[config.mk]
export PLATFORM = ihp-sg13g2
export DESIGN_NAME = controlador_compuerta
export DESIGN_NICKNAME = d
export VERILOG_FILES = /design/src/rtl/controlador_compuerta.sv
export SDC_FILE = /design/constraint.sdc
export NUM_CORES = 1
export LEC_CHECK = 0
export BUFFER_PORTS_ARGS = -buffer_cell sg13g2_buf_1
export CAP_MARGIN = 30
export CORE_AREA = 18 18 81 84
export CTS_CLUSTER_DIAMETER = 80
export DETAILED_ROUTE_END_ITERATION = 12
export DIE_AREA = 0 0 99 102
export HOLD_SLACK_MARGIN = 0.03
export PLACE_DENSITY_LB_ADDON = 0.08
export SLEW_MARGIN = 20
export SYNTH_ARGS = -nofsm -noshare
export SYNTH_HDL_FRONTEND = slang
export SYNTH_SLANG_ARGS = --single-unit
[constraint.sdc]
create_clock -name Clk -period 1.55 [get_ports Clk]
set_input_delay 0.155 -clock Clk [delete_from_list [all_inputs] [get_ports Clk]]
set_output_delay 0.155 -clock Clk [all_outputs]
set_load 0.02 [all_outputs]
[src/rtl/controlador_compuerta.sv]
// Parking-gate controller: registered Moore FSM with a wrong-PIN attempt counter and tail-gating lockout.
// Optional open-gate timeout is compiled in when ABIERTO_TIMEOUT_EN is defined.
module controlador_compuerta #(
  parameter logic [7:0] PIN_CORRECTO   = 8'h08,
  parameter int         MAX_INTENTOS   = 3
`ifdef ABIERTO_TIMEOUT_EN
  , parameter int       TIMEOUT_CICLOS = 16
`endif
) (
  input  logic       Clk,
  input  logic       Reset,
  input  logic [7:0] Pin,
  input  logic       Vehiculo,
  input  logic       Termino,
  output logic       Cerrado,
  output logic       Abierto,
  output logic       Alarma,
  output logic       Bloqueo
);

  typedef enum logic [1:0] {
    ESPERA    = 2'd0,
    PIN       = 2'd1,
    ABIERTA   = 2'd2,
    BLOQUEADO = 2'd3
  } estado_t;

  localparam logic [2:0] MAX_LIMITE = 3'(MAX_INTENTOS);

  estado_t    estado, estado_sig;
  logic [1:0] intentos, intentos_sig;
  logic       alarma_sig;
  logic       pin_prev;
  logic       intento;
  logic       pin_ok;
  logic [2:0] intentos_mas_uno;
  logic       cerrado_sig, abierto_sig, alarma_out_sig, bloqueo_sig;

  // An attempt is the first edge of a nonzero Pin; holding the value does not re-trigger.
  assign intento          = (Pin != 8'h00) && !pin_prev;
  assign pin_ok           = (Pin == PIN_CORRECTO);
  assign intentos_mas_uno = {1'b0, intentos} + 3'd1;

`ifdef ABIERTO_TIMEOUT_EN
  localparam int TW = $clog2(TIMEOUT_CICLOS + 1);

  logic [TW-1:0] temporizador;
  logic          tiempo_agotado;

  assign tiempo_agotado = (temporizador == TW'(TIMEOUT_CICLOS - 1));

  // Counts edges spent in ABIERTA; restarts on entry and while a vehicle is present.
  always_ff @(posedge Clk or posedge Reset) begin
    if (Reset) begin
      temporizador <= '0;
    end else if ((estado != ABIERTA) || Vehiculo) begin
      temporizador <= '0;
    end else begin
      temporizador <= temporizador + 1'b1;
    end
  end
`endif

  // State, counters and the registered outputs.
  always_ff @(posedge Clk or posedge Reset) begin
    if (Reset) begin
      estado   <= ESPERA;
      intentos <= 2'd0;
      pin_prev <= 1'b0;
      Cerrado  <= 1'b1;
      Abierto  <= 1'b0;
      Alarma   <= 1'b0;
      Bloqueo  <= 1'b0;
    end else begin
      estado   <= estado_sig;
      intentos <= intentos_sig;
      pin_prev <= (Pin != 8'h00);
      Cerrado  <= cerrado_sig;
      Abierto  <= abierto_sig;
      Alarma   <= alarma_out_sig;
      Bloqueo  <= bloqueo_sig;
    end
  end

  // Next-state logic; Alarma doubles as the sticky alarm flag.
  always_comb begin
    estado_sig   = estado;
    intentos_sig = intentos;
    alarma_sig   = Alarma;
    case (estado)
      ESPERA: begin
        if (Vehiculo) begin
          estado_sig = PIN;
        end
      end
      PIN: begin
        if (intento) begin
          if (pin_ok) begin
            estado_sig   = ABIERTA;
            intentos_sig = 2'd0;
            alarma_sig   = 1'b0;
          end else begin
            intentos_sig = (intentos == 2'd3) ? 2'd3 : intentos + 2'd1;
            if (intentos_mas_uno >= MAX_LIMITE) begin
              alarma_sig = 1'b1;
            end
          end
        end else if (!Vehiculo && !Alarma) begin
          estado_sig   = ESPERA;
          intentos_sig = 2'd0;
        end
      end
      ABIERTA: begin
        if (Termino) begin
          if (Vehiculo) begin
            estado_sig = BLOQUEADO;
            alarma_sig = 1'b1;
          end else begin
            estado_sig = ESPERA;
          end
        end
`ifdef ABIERTO_TIMEOUT_EN
        else if (tiempo_agotado && !Vehiculo) begin
          estado_sig = ESPERA;
        end
`endif
      end
      BLOQUEADO: begin
        if (intento && pin_ok) begin
          estado_sig   = ESPERA;
          intentos_sig = 2'd0;
          alarma_sig   = 1'b0;
        end
      end
      default: begin
        estado_sig = ESPERA;
      end
    endcase
  end

  // Output decode from the next state so outputs change on the same edge as the state.
  always_comb begin
    cerrado_sig    = (estado_sig != ABIERTA);
    abierto_sig    = (estado_sig == ABIERTA);
    bloqueo_sig    = (estado_sig == BLOQUEADO);
    alarma_out_sig = alarma_sig || (estado_sig == BLOQUEADO);
  end

endmodule

# Word-level counts from Yosys, hierarchy flattened
# Index checks and enable logic that the tools add are counted.
[word_totals]
regBits = 9
in_bits = 12
out_inout_bits = 4
elab_cells = 52
[op_classes]
add_sub_neg = 2
order_cmp = 1
eq_ne = 10
mux = 21
reduce_logical = 11
[ops]
columns = ["cell", "n"]
rows = [
  ["$mux W2", 12],
  ["$eq A2 B2 Y1 const B", 5],
  ["$eq A8 B4 Y1 const B", 1],
  ["$pmux W2 S4", 1],
  ["$reduce_bool A8 Y1", 1],
  ["$mux W1", 6],
  ["$ne A2 B2 Y1 const B", 2],
  ["$pmux W2 S2", 1],
  ["$add A2 B1 Y3 const B", 1],
  ["$ge A3 B2 Y1 const B", 1],
  ["$logic_and A1 B1 Y1", 3],
  ["$logic_not A1 Y1", 3],
  ["$ne A3 B3 Y1 const B", 1],
  ["$pmux W1 S3", 1],
  ["$reduce_and A3 Y1", 1],
  ["$add A2 B1 Y2 const B", 1],
  ["$eq A2 B1 Y1 const B", 1],
  ["$logic_not A2 Y1", 1],
  ["$reduce_bool A2 Y1", 1],
  ["$logic_or A1 B1 Y1", 1],
]

# Logic depth before layout (Yosys ltp)
# Gate-level depths: netlist of run 1.
[logic_depth]
word_depth = 7
mapped_depth = 4
mapped_depth_nobuf = 4

# Worst setup path before layout of run 1
# OpenSTA, ideal clock, no wires.
[synth_path]
path_kind = "input to register"
from = "input Pin[5]"
to = "register intentos[0]"
setup_time_ns = 0.122
arrival_ns = 0.898
required_ns = 1.428
slack_ns = 0.530
stages = 4
path_buffers = 0
path_cell_list = "nor4_2 -> nand4_1 -> a22oi_1 -> mux2_1"
[synth_via]
elab_chain_len = 5
elab_cells_between_ends = 10
cone_classes = "eq/ne (3); mux (3); reduce/logical (4)"
[synth_lines]
columns = ["item", "line", "source"]
rows = [
  ["start, declared", "12", "input logic [7:0] Pin,"],
  ["$reduce_bool A8 Y1", "40", "assign intento = (Pin != 8'h00) && !pin_prev;"],
  ["$logic_and A1 B1 Y1", "40", ""],
  ["$logic_and A1 B1 Y1", "129", "if (intento && pin_ok) begin"],
  ["$ne A2 B2 Y1 (no line)", "--", ""],
  ["$reduce_and A3 Y1 (no line)", "--", ""],
  ["end signal, assigned", "76", "intentos <= intentos_sig;"],
  ["end, declared", "31", "logic [1:0] intentos, intentos_sig;"],
]
# Several ways; a longest one is shown, not always the timed one.
# A chain may end at the register's enable or synchronous reset.

# Worst setup path after layout of run 1
# Same ends and word-level chain as after synthesis.

==> summary.md, run 1 <==
| Metric | Value |
|---|---|
| Setup CP Type | in -> reg |
| Max-fanout violation count | 0 |
| Vias | 472 |
| Diode count | 0 |
| Cells after Synth | 58 |
| Synth Area per Inst | 16.0 sq um |
| CTS tree | done |
| Mux cell area share after synthesis | 0.0391 |
| First-pass GRT wire length | 2970 um |
| Compound-gate portion of the synthesized area | 0.125 |
| Drt pass-1 iters | 4 |
| Clk buf depth | 2 |
| RSZ-0062 raised after global routing | false |
| # IOs | 16 |
| WP data arrival | 1070 ps |
| Simple-gate share of the synthesized area | 0.319 |
| CTS Root Cell | buf_2 |
| Layout cell share with drive strength beyond 1 | 0.0641 |
| Maximum vdd drop | 1.73 mV |
| Fin. max-slew vios | 0 |
| TNS Setup | 0 ps |
| Slew HR | 0.879 |
| Worst Max-Slew Pin Slew | 304 ps |
| CP Max Fanout | 8 |
| Area Growth Syn to Fin | 16.0% |
| Overflow after GRT | 0 |
| HPWL Detailed | between 1500 and 2000 um |
| DRC violations left | 0 |
| XOR/XNOR Fraction of Synth Area | 0 |
| Drt via density | 6.05 |
| RR Startpoint | pin_prev$_DFF_PP0_ |
| GP Congestion | 0.517 |
| H-tree Lvls | 1 |
| Well Taps | 0 |
| Iteration-0 DRC count of the detailed router | 24 |
| Post_cts resized | 0 |
| Min Hold Slack | about 200 ps |
| Post-Syn Nets | 70 |
| Lkg Pwr | 185 nW |
| Max Cap Viol | 0 |
| Inserted Clock Buffers | 3 |
| Ys Warns | 1 |
| Core area | 4010 sq um |
| Vias in the first global route | between 400 and 500 |
| Fin area | 1080 sq um |
| Area share of the largest cell type after synthesis | 0.476 |
| Port bufs | 15 |
| Critical Path RT | ~1600 ps |
| Clk Latency, worst-skew pair | 160 ps |
| Die Ht | 102 um |
| Cell variety after synth | 20 |
| Setup Fix Bufs, Post-CTS | 0 |
| Flops & latches, synth | 9 |
| Final setup violation count | 0 |
| Die area | between 10000 and 15000 sq um |
| Largest family of logic cells by synthesized area | simple AND/OR/NAND/NOR gates |
| Initial antenna violation count | 0 |
| Antenna violation net count after detailed routing | 0 |
| Crit path launch | Pin[5] |
| Placed inst area | 1040 sq um |
| Design Power | around 520 uW |
| Peak Freq | between 0.9 and 1 GHz |
| Initial Util | 0.231 |
| Top post-synthesis cells by area | dfrbpq_1 (48%), nor2_1 (6.3%), a221oi_1 (4.7%), nor4_2 (4.7%), inv_1 (4.1%) |
| Clock Skews | approximately 2.6 ps |
| Hold Fails Final Rpt | 0 |
| DR WL Metal3 | 947 um |
| PD cells | 487 nW/um^2 |
| Final net count | 91 |
| Total length of routed Metal4 wires | 0 um |
| Clock Sinks | 9 |
| Cts hold-fix bufs | 0 |
| Largest net degree at the start of global routing | 9 |
| Status | finished clean |
| Worst Setup End Kind | register |
| Routed wire per std cell | 23.4 um |
| Wire length on Metal2 | 881 um |
| Overall routed net length | 1830 um |
| Cell Rows | 17 |
| Seq/Total Area, Yosys | 0.476 |
| Hold Crit Class | in -> async |
| Tcrit/Tclk final | 0.661 |
| Post-layout min period | 1020 ps |
| Mapped Area | 927 sq um |
| Yosys top cell by area | dfrbpq_1 |
| Clk slew on worst S/H paths | 60 ps |
| CP Launch Type | input pin |
| Die width | roughly 100 um |
| Total GRT Usage | 0.0284 |
## through the flow
stage               cells   util  worst slack (ps)
global route           78  0.268               447
detailed placement     74  0.260               345
global placement       74  0.260               358
finish                 78  0.268               526
floorplan              58      -               530
CTS                    78  0.268               519
## routing by layer
layer   up-vias  global-route usage  part of all wire
Metal5        -                   0                 0
Metal4        0                   0                 0
Metal3        0              0.0487              0.52
Metal2      212              0.0663              0.48
Metal1      260                   -                 -
## cell families (layout without fill, tap and decap cells)
kind of cell,after synthesis,in the layout
buf+inv,7,27
simple gates,30,30
compound gates,10,10
mux,2,2
flops,9,9
## worst paths after layout
kind / cells after the start / slack [ps] / endpoint
max: 5 / 530 / intentos[0]$_DFFE_PP0P_
min: 2 / 200 / Bloqueo$_DFF_PP0_
max reg2reg: 4 / 560 / intentos[0]$_DFFE_PP0P_
min reg2reg: 1 / 340 / intentos[0]$_DFFE_PP0P_
max in group asynchronous: 3 / 1050 / intentos[0]$_DFFE_PP0P_
min in group Clk: 3 / 220 / pin_prev$_DFF_PP0_
## state kept, by name, summed over array words and instances (netlist names)
register and cells:
Bloqueo 1, pin_prev 1, estado 2, Alarma 1, Abierto 1, Cerrado 1
intentos 2
## cell usage after synthesis
| cell type | number |
|---|---|
| dfrbpq_1 | 9 |
| nor2_1 | 8 |
| inv_1 | 7 |
| nand2_1 | 5 |
| a221oi_1 | 3 |
| a22oi_1 | 3 |
| a21oi_1 | 2 |
| and4_1 | 2 |
| mux2_1 | 2 |
| nand3_1 | 2 |
| nand4_1 | 2 |
| nor2b_1 | 2 |
| nor3_1 | 2 |
| nor4_1 | 2 |
| nor4_2 | 2 |
| a21o_1 | 1 |
| and2_1 | 1 |
| and3_1 | 1 |
| nand2b_1 | 1 |
| o21ai_1 | 1 |
## cell usage in the layout (no fill, tap or decap), types with 3 or more instances in the layout
cell / synthesis / routed
dfrbpq_1: 9 / 9
buf_2: 0 / 3
inv_1: 7 / 8
buf_1: 0 / 16
a22oi_1: 3 / 3
nor2_1: 8 / 8
a221oi_1: 3 / 3
nand2_1: 5 / 5
## power breakdown
group / internal [mW] / switching [mW]
registers: 0.326 / 0.0135
logic: 0.0371 / 0.0560
clock network: 0.0404 / 0.0505
total: 0.403 / 0.120
## critical path: stages
cell	delay (ps)
buf_1	60
nor4_2	290
nand4_1	230
a22oi_1	150
mux2_1	180
## area by class of cell
| class | instances | area, sq um |
|---|---|---|
| inverter | 7 | 38.1 |
| timing repair buffer | 16 | 116 |
| clock buffer | 3 | 27.2 |
| sequential | 9 | 441 |
| clock inverter | 1 | 5.44 |
| multi-input combinational | 42 | 448 |
| fill | 285 | 2930 |
Power figures use the tool's default switching activity.
==> run 2: changes to the inputs <==
--- a/config.mk
+++ b/config.mk
@@ -5,6 +5,7 @@
 export SDC_FILE = /design/constraint.sdc
 export NUM_CORES = 1
 export LEC_CHECK = 0
+export ABC_AREA = 1
 export BUFFER_PORTS_ARGS = -buffer_cell sg13g2_buf_1
 export CAP_MARGIN = 30
 export CORE_AREA = 18 18 81 84
==> constraint.sdc (replaced) <==
create_clock -name Clk -period 0.9 [get_ports Clk]
set_input_delay 0.09 -clock Clk [delete_from_list [all_inputs] [get_ports Clk]]
set_output_delay 0.09 -clock Clk [all_outputs]
set_load 0.02 [all_outputs]
==> run 2 against run 1 <==
  * Global-route usage hardly changed
  * Synthesized cell count is 26% higher
  * Worst hold slack worse by 2.7 ps
  * Design area increased by 19%
  * Via count grew 11%
  * Critical path depth rose by 1
  * Final cell count up 40%
  * First-iteration DRC count is 8.3% lower
  * Highest routed layer is now Metal4
  * Total power rose by 80%
  * Sequential power increased by 74%
  * Sequential cell count is the same
  * Largest power group unchanged
==> summary.md, run 2 <==
| Metric | Value |
|---|---|
| Reg2reg setup slack | 50 ps (-510 ps) |
| Hold Crit Class | in -> async |
| DRC violations left | 0 (unchanged) |
| Slew HR | 0.938 (+0.0594) |
| Most common cell type on the critical path | nand2_1 |
| Overall routed net length | 1860 um (+1.8%) |
| Post-Place Cells | 104 (+41%) |
| Total GRT Usage | 0.0283 (-0.000104) |
| Post-layout util | 0.319 (+0.0511) |
| Vias in the first global route | 572 (+16%) |
| Largest regs | estado (2), intentos (2) |
| Final net count | 122 (+34%) |
| Well Taps | 0 (unchanged) |
| Worst Max-Slew Pin Slew | 155 ps (-149 ps) |
| Max-fanout violation count | 0 (unchanged) |
| Clk Latency, worst-skew pair | 150 ps (about the same) |
| Seq/Total Area, Yosys | 0.458 (-0.0171) |
| Hold Fails Final Rpt | 0 (unchanged) |
| Inserted Clock Buffers | 3 (unchanged) |
| Worst Setup End Kind | register |
| Reg2reg end | intentos[1]$_DFFE_PP0P_ |
| Area share of the largest cell type after synthesis | 0.458 (-0.0171) |
| Critical Path Max Stage Delay | 200 ps (-90 ps) |
| CTS Root Cell | buf_2 |
| Cells after Synth | 73 (+26%) |
| Flops & latches, synth | 9 (unchanged) |
| H-tree Lvls | 1 (unchanged) |
| TNS Setup | 0 ps (unchanged) |
| # IOs | 16 (unchanged) |
| Initial antenna violation count | 0 (unchanged) |
| Fin. max-slew vios | 0 (unchanged) |
| Non-filler cells, final | 109 (+40%) |
| GP Congestion | 0.515 (-0.35%) |
| Setup CP Type | reg -> reg |
| CP Max Fanout | 4 (-4) |
| Port bufs | 15 (unchanged) |
| Fillers | 298 (+4.6%) |
| Crit-path slowest cell | dfrbpq_2 |
| Max Cap Viol | 0 (unchanged) |
| Tcrit/Tclk final | 0.941 |
| Crit-path leading delay family | simple AND/OR/NAND/NOR gates |
| Antenna violation net count after detailed routing | 0 (unchanged) |
| Core area | 4010 sq um (unchanged) |
| Drt via density | 4.82 (-20%) |
| Vias | 525 (+11%) |
| Leading cell types in the layout, fill and taps excluded | buf_1 (28), inv_1 (13), nand2_1 (10) |
| Yosys top cell by area | dfrbpq_1 |
| Design Power | 944 uW (+80%) |
| RR Startpoint | estado[1]$_DFF_PP0_ |
| Cell Chain, Critical Path | buf_1 > nand2_1 > inv_2 > nor4_1 > nand3_1 > nand2_1 |
| Cts hold-fix bufs | 0 (unchanged) |
| Ys Warns | 1 (unchanged) |
| CP Buf/Inv Count | 2 (+1) |
| Worst r2r path cells | 6 (+2) |
| Clock Sinks | 9 (unchanged) |
| Top post-synthesis cells by count | inv_1 (15), nand2_1 (12), dfrbpq_1 (9) |
| Post-layout min period | 847 ps |
| Top post-synthesis cells by area | dfrbpq_1 (46%), nand2_1 (9.1%), inv_1 (8.5%), nand3_1 (7.5%), nor2_1 (5.3%) |
| Die area | 10100 sq um (unchanged) |
| Die width | 99 um (unchanged) |
| Ys flop type | dfrbpq_1 |
| Clk buf depth | 2 (unchanged) |
| Initial Util | 0.240 (+0.00860) |
| Mapped Area | 962 sq um (+3.7%) |
| First-pass GRT wire length | 3090 um (+4.1%) |
| Clk slew on worst S/H paths | 50 ps (about the same) |
| CTS tree | done |
| Peak Freq | approximately 1.2 GHz |
| Min Hold Slack | 193 ps (-2.71 ps) |
| Most common cell after layout, fill and taps aside | buf_1 |
| PD cells | 737 nW/um^2 (+51%) |
| Layout cell share with drive strength beyond 1 | 0.275 (+0.211) |
| Clock Skews | 0.457 ps (-2.12 ps) |
| Overflow after GRT | 0 (unchanged) |
| Die Ht | 102 um (unchanged) |
| Count leader, synth | inv_1 |
| Cell Rows | 17 (unchanged) |
| Synth Area per Inst | 13.2 sq um (-18%) |
| Cell variety after synth | 13 (-35%) |
| HPWL Detailed | 1560 um (+1.3%) |
| Drt pass-1 iters | 4 (unchanged) |
| Iteration-0 DRC count of the detailed router | 22 (-8.3%) |
| Critical Path RT | 940 ps (-660 ps) |
| Maximum vdd drop | 3.54 mV (+100%) |
| Routed wire per std cell | 17.1 um (-27%) |
| Status | finished clean |
| Area Growth Syn to Fin | 33.2% |
| Largest net degree at the start of global routing | 7 (-2) |
| Final setup violation count | 0 (unchanged) |
| CP Launch Type | register |
| WP data arrival | 890 ps (-180 ps) |
| Lkg Pwr | 169 nW (-8.4%) |
| Post-Syn Nets | 85 (+21%) |
| Diode count | 0 (unchanged) |
## run 2: cell count changes in the layout (fill, tap and decap cells not counted), moves of 4 or more
cell and change:
buf_1 +12, nand3_1 +6, nor2_1 -4, nor2_2 +7, nand2_2 +6, inv_1 +5, nand2_1 +5, buf_2 +4
## run 2: logic make-up (layout without fill, tap and decap cells)
family / Yosys count / count (layout) / synth area share
flops: 9 / 9 / 0.458
simple gates: 43 / 43 / 0.389
buf+inv: 15 / 51 / 0.0849
compound gates: 6 / 6 / 0.0679
## run 2: final cells by class
class / instances / area [sq um] / share of cell area
clock buffer: 3 / 27.2 / 0.0212
clock inverter: 1 / 5.44 / 0.00425
inverter: 15 / 87.1 / 0.0680
multi-input combinational: 49 / 475 / 0.371
sequential: 9 / 446 / 0.348
timing repair buffer: 32 / 240 / 0.187
## run 2: through the flow
step / area [sq um] / setup WS (ps)
floorplan: 962 / 66.3
global placement: 1190 / 7.45
detailed placement: 1190 / -6.08
CTS: 1220 / 25.7
global route: 1280 / -19.9
finish: 1280 / 53.1
## run 2: repair_timing
item,in CTS,in global routing
resized for setup,0,16
hold endpoints to repair,0,0
endpoints found under the setup margin,0,7
setup buffers,0,2
## run 2: report_power, final
| group | switching (mW) | internal [mW] | total, mW |
|---|---|---|---|
| combinational | 0.117 | 0.0846 | 0.202 |
| clock | 0.0817 | 0.0694 | 0.151 |
| sequential | 0.0168 | 0.574 | 0.591 |
| total | 0.216 | 0.728 | 0.944 |
## run 2: how the worst max path moves through the flow
stage | from | to | slack [ps] | cells after the start
floorplan | estado[1]$_DFF_PP0_ | Alarma$_DFF_PP0_ | 70 | 8
global placement | estado[1]$_DFF_PP0_ | Abierto$_DFF_PP0_ | 7 | 8
detailed placement | Pin[4] | Cerrado$_DFF_PP1_ | -6 | 8
CTS | estado[1]$_DFF_PP0_ | Cerrado$_DFF_PP1_ | 30 | 8
global route | estado[0]$_DFF_PP0_ | intentos[1]$_DFFE_PP0P_ | -20 | 6
finish | estado[1]$_DFF_PP0_ | intentos[1]$_DFFE_PP0P_ | 50 | 6
## run 2: metal layers
layer   wire (um)  vias to the layer above  track usage  part of all wire
Metal1          -                      306            -                 -
Metal2        996                      217       0.0649              0.54
Metal3        862                        2       0.0494              0.46
Metal4          2                        0            0            0.0011
Metal5          0                        -            0                 0
==> run 3: changes to the inputs <==
--- a/config.mk
+++ b/config.mk
@@ -5,7 +5,6 @@
 export SDC_FILE = /design/constraint.sdc
 export NUM_CORES = 1
 export LEC_CHECK = 0
-export ABC_AREA = 1
 export BUFFER_PORTS_ARGS = -buffer_cell sg13g2_buf_1
 export CAP_MARGIN = 30
 export CORE_AREA = 18 18 81 84
==> run 3 against run 2 <==
  * Design area is 1.6% higher
  * Global-route usage grew 0.14 points
  * Clock skew up 2.5 ps
  * Non-clock buffer count up 6
  * Routed wire length grew 6.8%
  * Critical path type unchanged
  * Critical endpoint is now intentos[0]$_DFFE_PP0P_
  * Highest routed layer unchanged
==> summary.md, run 3 (synthesis results as in run 1) <==
| Metric | Value |
|---|---|
| Total length of routed Metal4 wires | 34 um (+1600%) |
| Iteration-0 DRC count of the detailed router | 54 (+150%) |
| Die Ht | 102 um (unchanged) |
| H-tree Lvls | 1 (unchanged) |
| PD cells | 737 nW/um^2 (about the same) |
| Leading cell types in the layout, fill and taps excluded | buf_1 (32), inv_1 (8), nor2_1 (8) |
| TNS Setup | 0 ps (unchanged) |
| Drt via density | 5.42 (+13%) |
| Clk Latency, worst-skew pair | 160 ps (about the same) |
| Hold Fails Final Rpt | 0 (unchanged) |
| Die width | 99 um (unchanged) |
| Design Power | 959 uW (+1.6%) |
| Diode count | 0 (unchanged) |
| WP data arrival | 910 ps (+20 ps) |
| Vias | 542 (+3.2%) |
| # IOs | 16 (unchanged) |
| Lkg Pwr | 171 nW (+0.92%) |
| Area Growth Syn to Fin | 40.3% |
| CP Launch Type | register |
| Final net count | 113 (-7.4%) |
| Worst Setup End Kind | register |
| Largest regs | estado (2), intentos (2) |
| Critical Path Max Stage Delay | 200 ps (about the same) |
| Clk slew on worst S/H paths | 60 ps (about the same) |
| Initial Util | 0.231 (-0.00860) |
| Initial antenna violation count | 0 (unchanged) |
| Clock Sinks | 9 (unchanged) |
| Worst Max-Slew Pin Slew | 177 ps (+22.3 ps) |
| Max Cap Viol | 0 (unchanged) |
| Min Hold Slack | 190 ps (-2.86 ps) |
| Critical Path RT | 950 ps (about the same) |
| Max-fanout violation count | 0 (unchanged) |
| Hold Crit Class | in -> reg |
| Status | finished clean |
| Most common cell after layout, fill and taps aside | buf_1 |
| RSZ-0062 raised after global routing | true |
| Placed inst area | 1180 sq um (-0.91%) |
| Crit-path slowest cell | dfrbpq_2 |
| Vias in the first global route | 561 (-1.9%) |
| CP Max Fanout | 3 (-1) |
| Well Taps | 0 (unchanged) |
| Antenna violation net count after detailed routing | 0 (unchanged) |
| Drt pass-1 iters | 4 (unchanged) |
| DRC violations left | 0 (unchanged) |
| Die area | 10100 sq um (unchanged) |
| Cell Rows | 17 (unchanged) |
| First-pass GRT wire length | 3230 um (+4.4%) |
| Core area | 4010 sq um (unchanged) |
| Port bufs | 15 (unchanged) |
| Post-layout min period | 854 ps (+7.55 ps) |
| CP Buf/Inv Count | 0 (-2) |
| Wire length on Metal2 | 981 um (-1.5%) |
| Setup CP Type | reg -> reg |
| CTS tree | done |
| Total GRT Usage | 0.0296 (+0.00136) |
| Clk buf depth | 2 (unchanged) |
| HPWL Detailed | 1600 um (+2.8%) |
| Largest net degree at the start of global routing | 9 (+2) |
| Inserted Clock Buffers | 3 (unchanged) |
| GP Congestion | 0.513 (-0.29%) |
| Maximum vdd drop | 1.90 mV (-46%) |
| CTS Root Cell | buf_2 |
| DR WL Metal3 | 971 um (+13%) |
| Routed wire per std cell | 19.9 um (+16%) |
| Peak Freq | 1.17 GHz (-0.88%) |
| Fin. max-slew vios | 0 (unchanged) |
| Final setup violation count | 0 (unchanged) |
| Cts hold-fix bufs | 0 (unchanged) |
| Crit-path leading delay family | simple AND/OR/NAND/NOR gates |
| Overall routed net length | 1990 um (+6.8%) |
| Cell Chain, Critical Path | nor2b_2 > nand4_1 > a22oi_1 > mux2_1 |
| Clock Skews | 3.00 ps (+2.54 ps) |
| Tcrit/Tclk final | 0.949 (+0.00839) |
| Layout cell share with drive strength beyond 1 | 0.160 (-0.115) |
| Slew HR | 0.929 (-0.00890) |
| Overflow after GRT | 0 (unchanged) |
| Fin area | 1300 sq um (+1.6%) |
-- run 3: changes by cell type in the layout (fill, tap and decap cells not counted), moves of 4 or more --
| cell | previous run | this run |
|---|---|---|
| nor2_2 | 7 | 0 |
| nand2_1 | 10 | 4 |
| nand3_1 | 8 | 2 |
| inv_1 | 13 | 8 |
| nand2_2 | 6 | 1 |
| buf_1 | 28 | 32 |
| nor2_1 | 4 | 8 |
-- run 3: through the flow --
stage,worst slack (ps),util,cells
5_1_grt,-51.0,0.324,100
3_5_place_dp,-116,0.294,91
2_1_floorplan,-28.6,-,58
4_1_cts,39.3,0.307,97
6_report,45.6,0.324,100
3_3_place_gp,-144,0.294,91
-- run 3: area by class of cell --
type	instances	area (sq um)
Fill cell	286	2710
Multi-Input combinational cell	42	455
Sequential cell	9	446
Timing Repair Buffer	38	328
Inverter	7	38.1
Clock buffer	3	27.2
Clock inverter	1	5.44
-- run 3: final timing paths --
kind	start	slack, ps	cells after the start	endpoint
setup / recovery	pin_prev$_DFF_PP0_	50	4	intentos[0]$_DFFE_PP0P_
setup reg to reg	pin_prev$_DFF_PP0_	50	4	intentos[0]$_DFFE_PP0P_
max in group asynchronous	Reset	530	3	Abierto$_DFF_PP0_
hold reg to reg	intentos[0]$_DFFE_PP0P_	340	1	intentos[0]$_DFFE_PP0P_
hold / removal	Termino	190	4	Alarma$_DFF_PP0_
min in group asynchronous	Reset	200	2	pin_prev$_DFF_PP0_
-- run 3: power by group --
| part | total (mW) | internal, mW | switching, mW |
|---|---|---|---|
| clock network | 0.160 | 0.0696 | 0.0899 |
| registers | 0.588 | 0.566 | 0.0225 |
| logic | 0.211 | 0.104 | 0.107 |
| total | 0.959 | 0.739 | 0.219 |
-- run 3: what timing repair did --
| action | 4_1_cts | 5_1_grt |
|---|---|---|
| endpoints found under the setup margin | 5 | 6 |
| gates cloned | 0 | 0 |
| setup buffers | 2 | 3 |
| gates resized for setup | 2 | 7 |
| pin swaps | 3 | 8 |
-- run 3: layer usage --
metal | track usage | part of all wire | up-vias
Metal1 | - | - | 301
Metal2 | 0.0691 | 0.49 | 231
Metal3 | 0.0509 | 0.49 | 10
Metal4 | 0 | 0.017 | 0
Metal5 | 0 | 0 | -
-- run 3: worst reg2reg max path, delay by kind of cell (launching register included) --
kind	cells	stage delay, ps
mux	1	180
simple gates	2	230
flops	1	200
compound gates	1	130
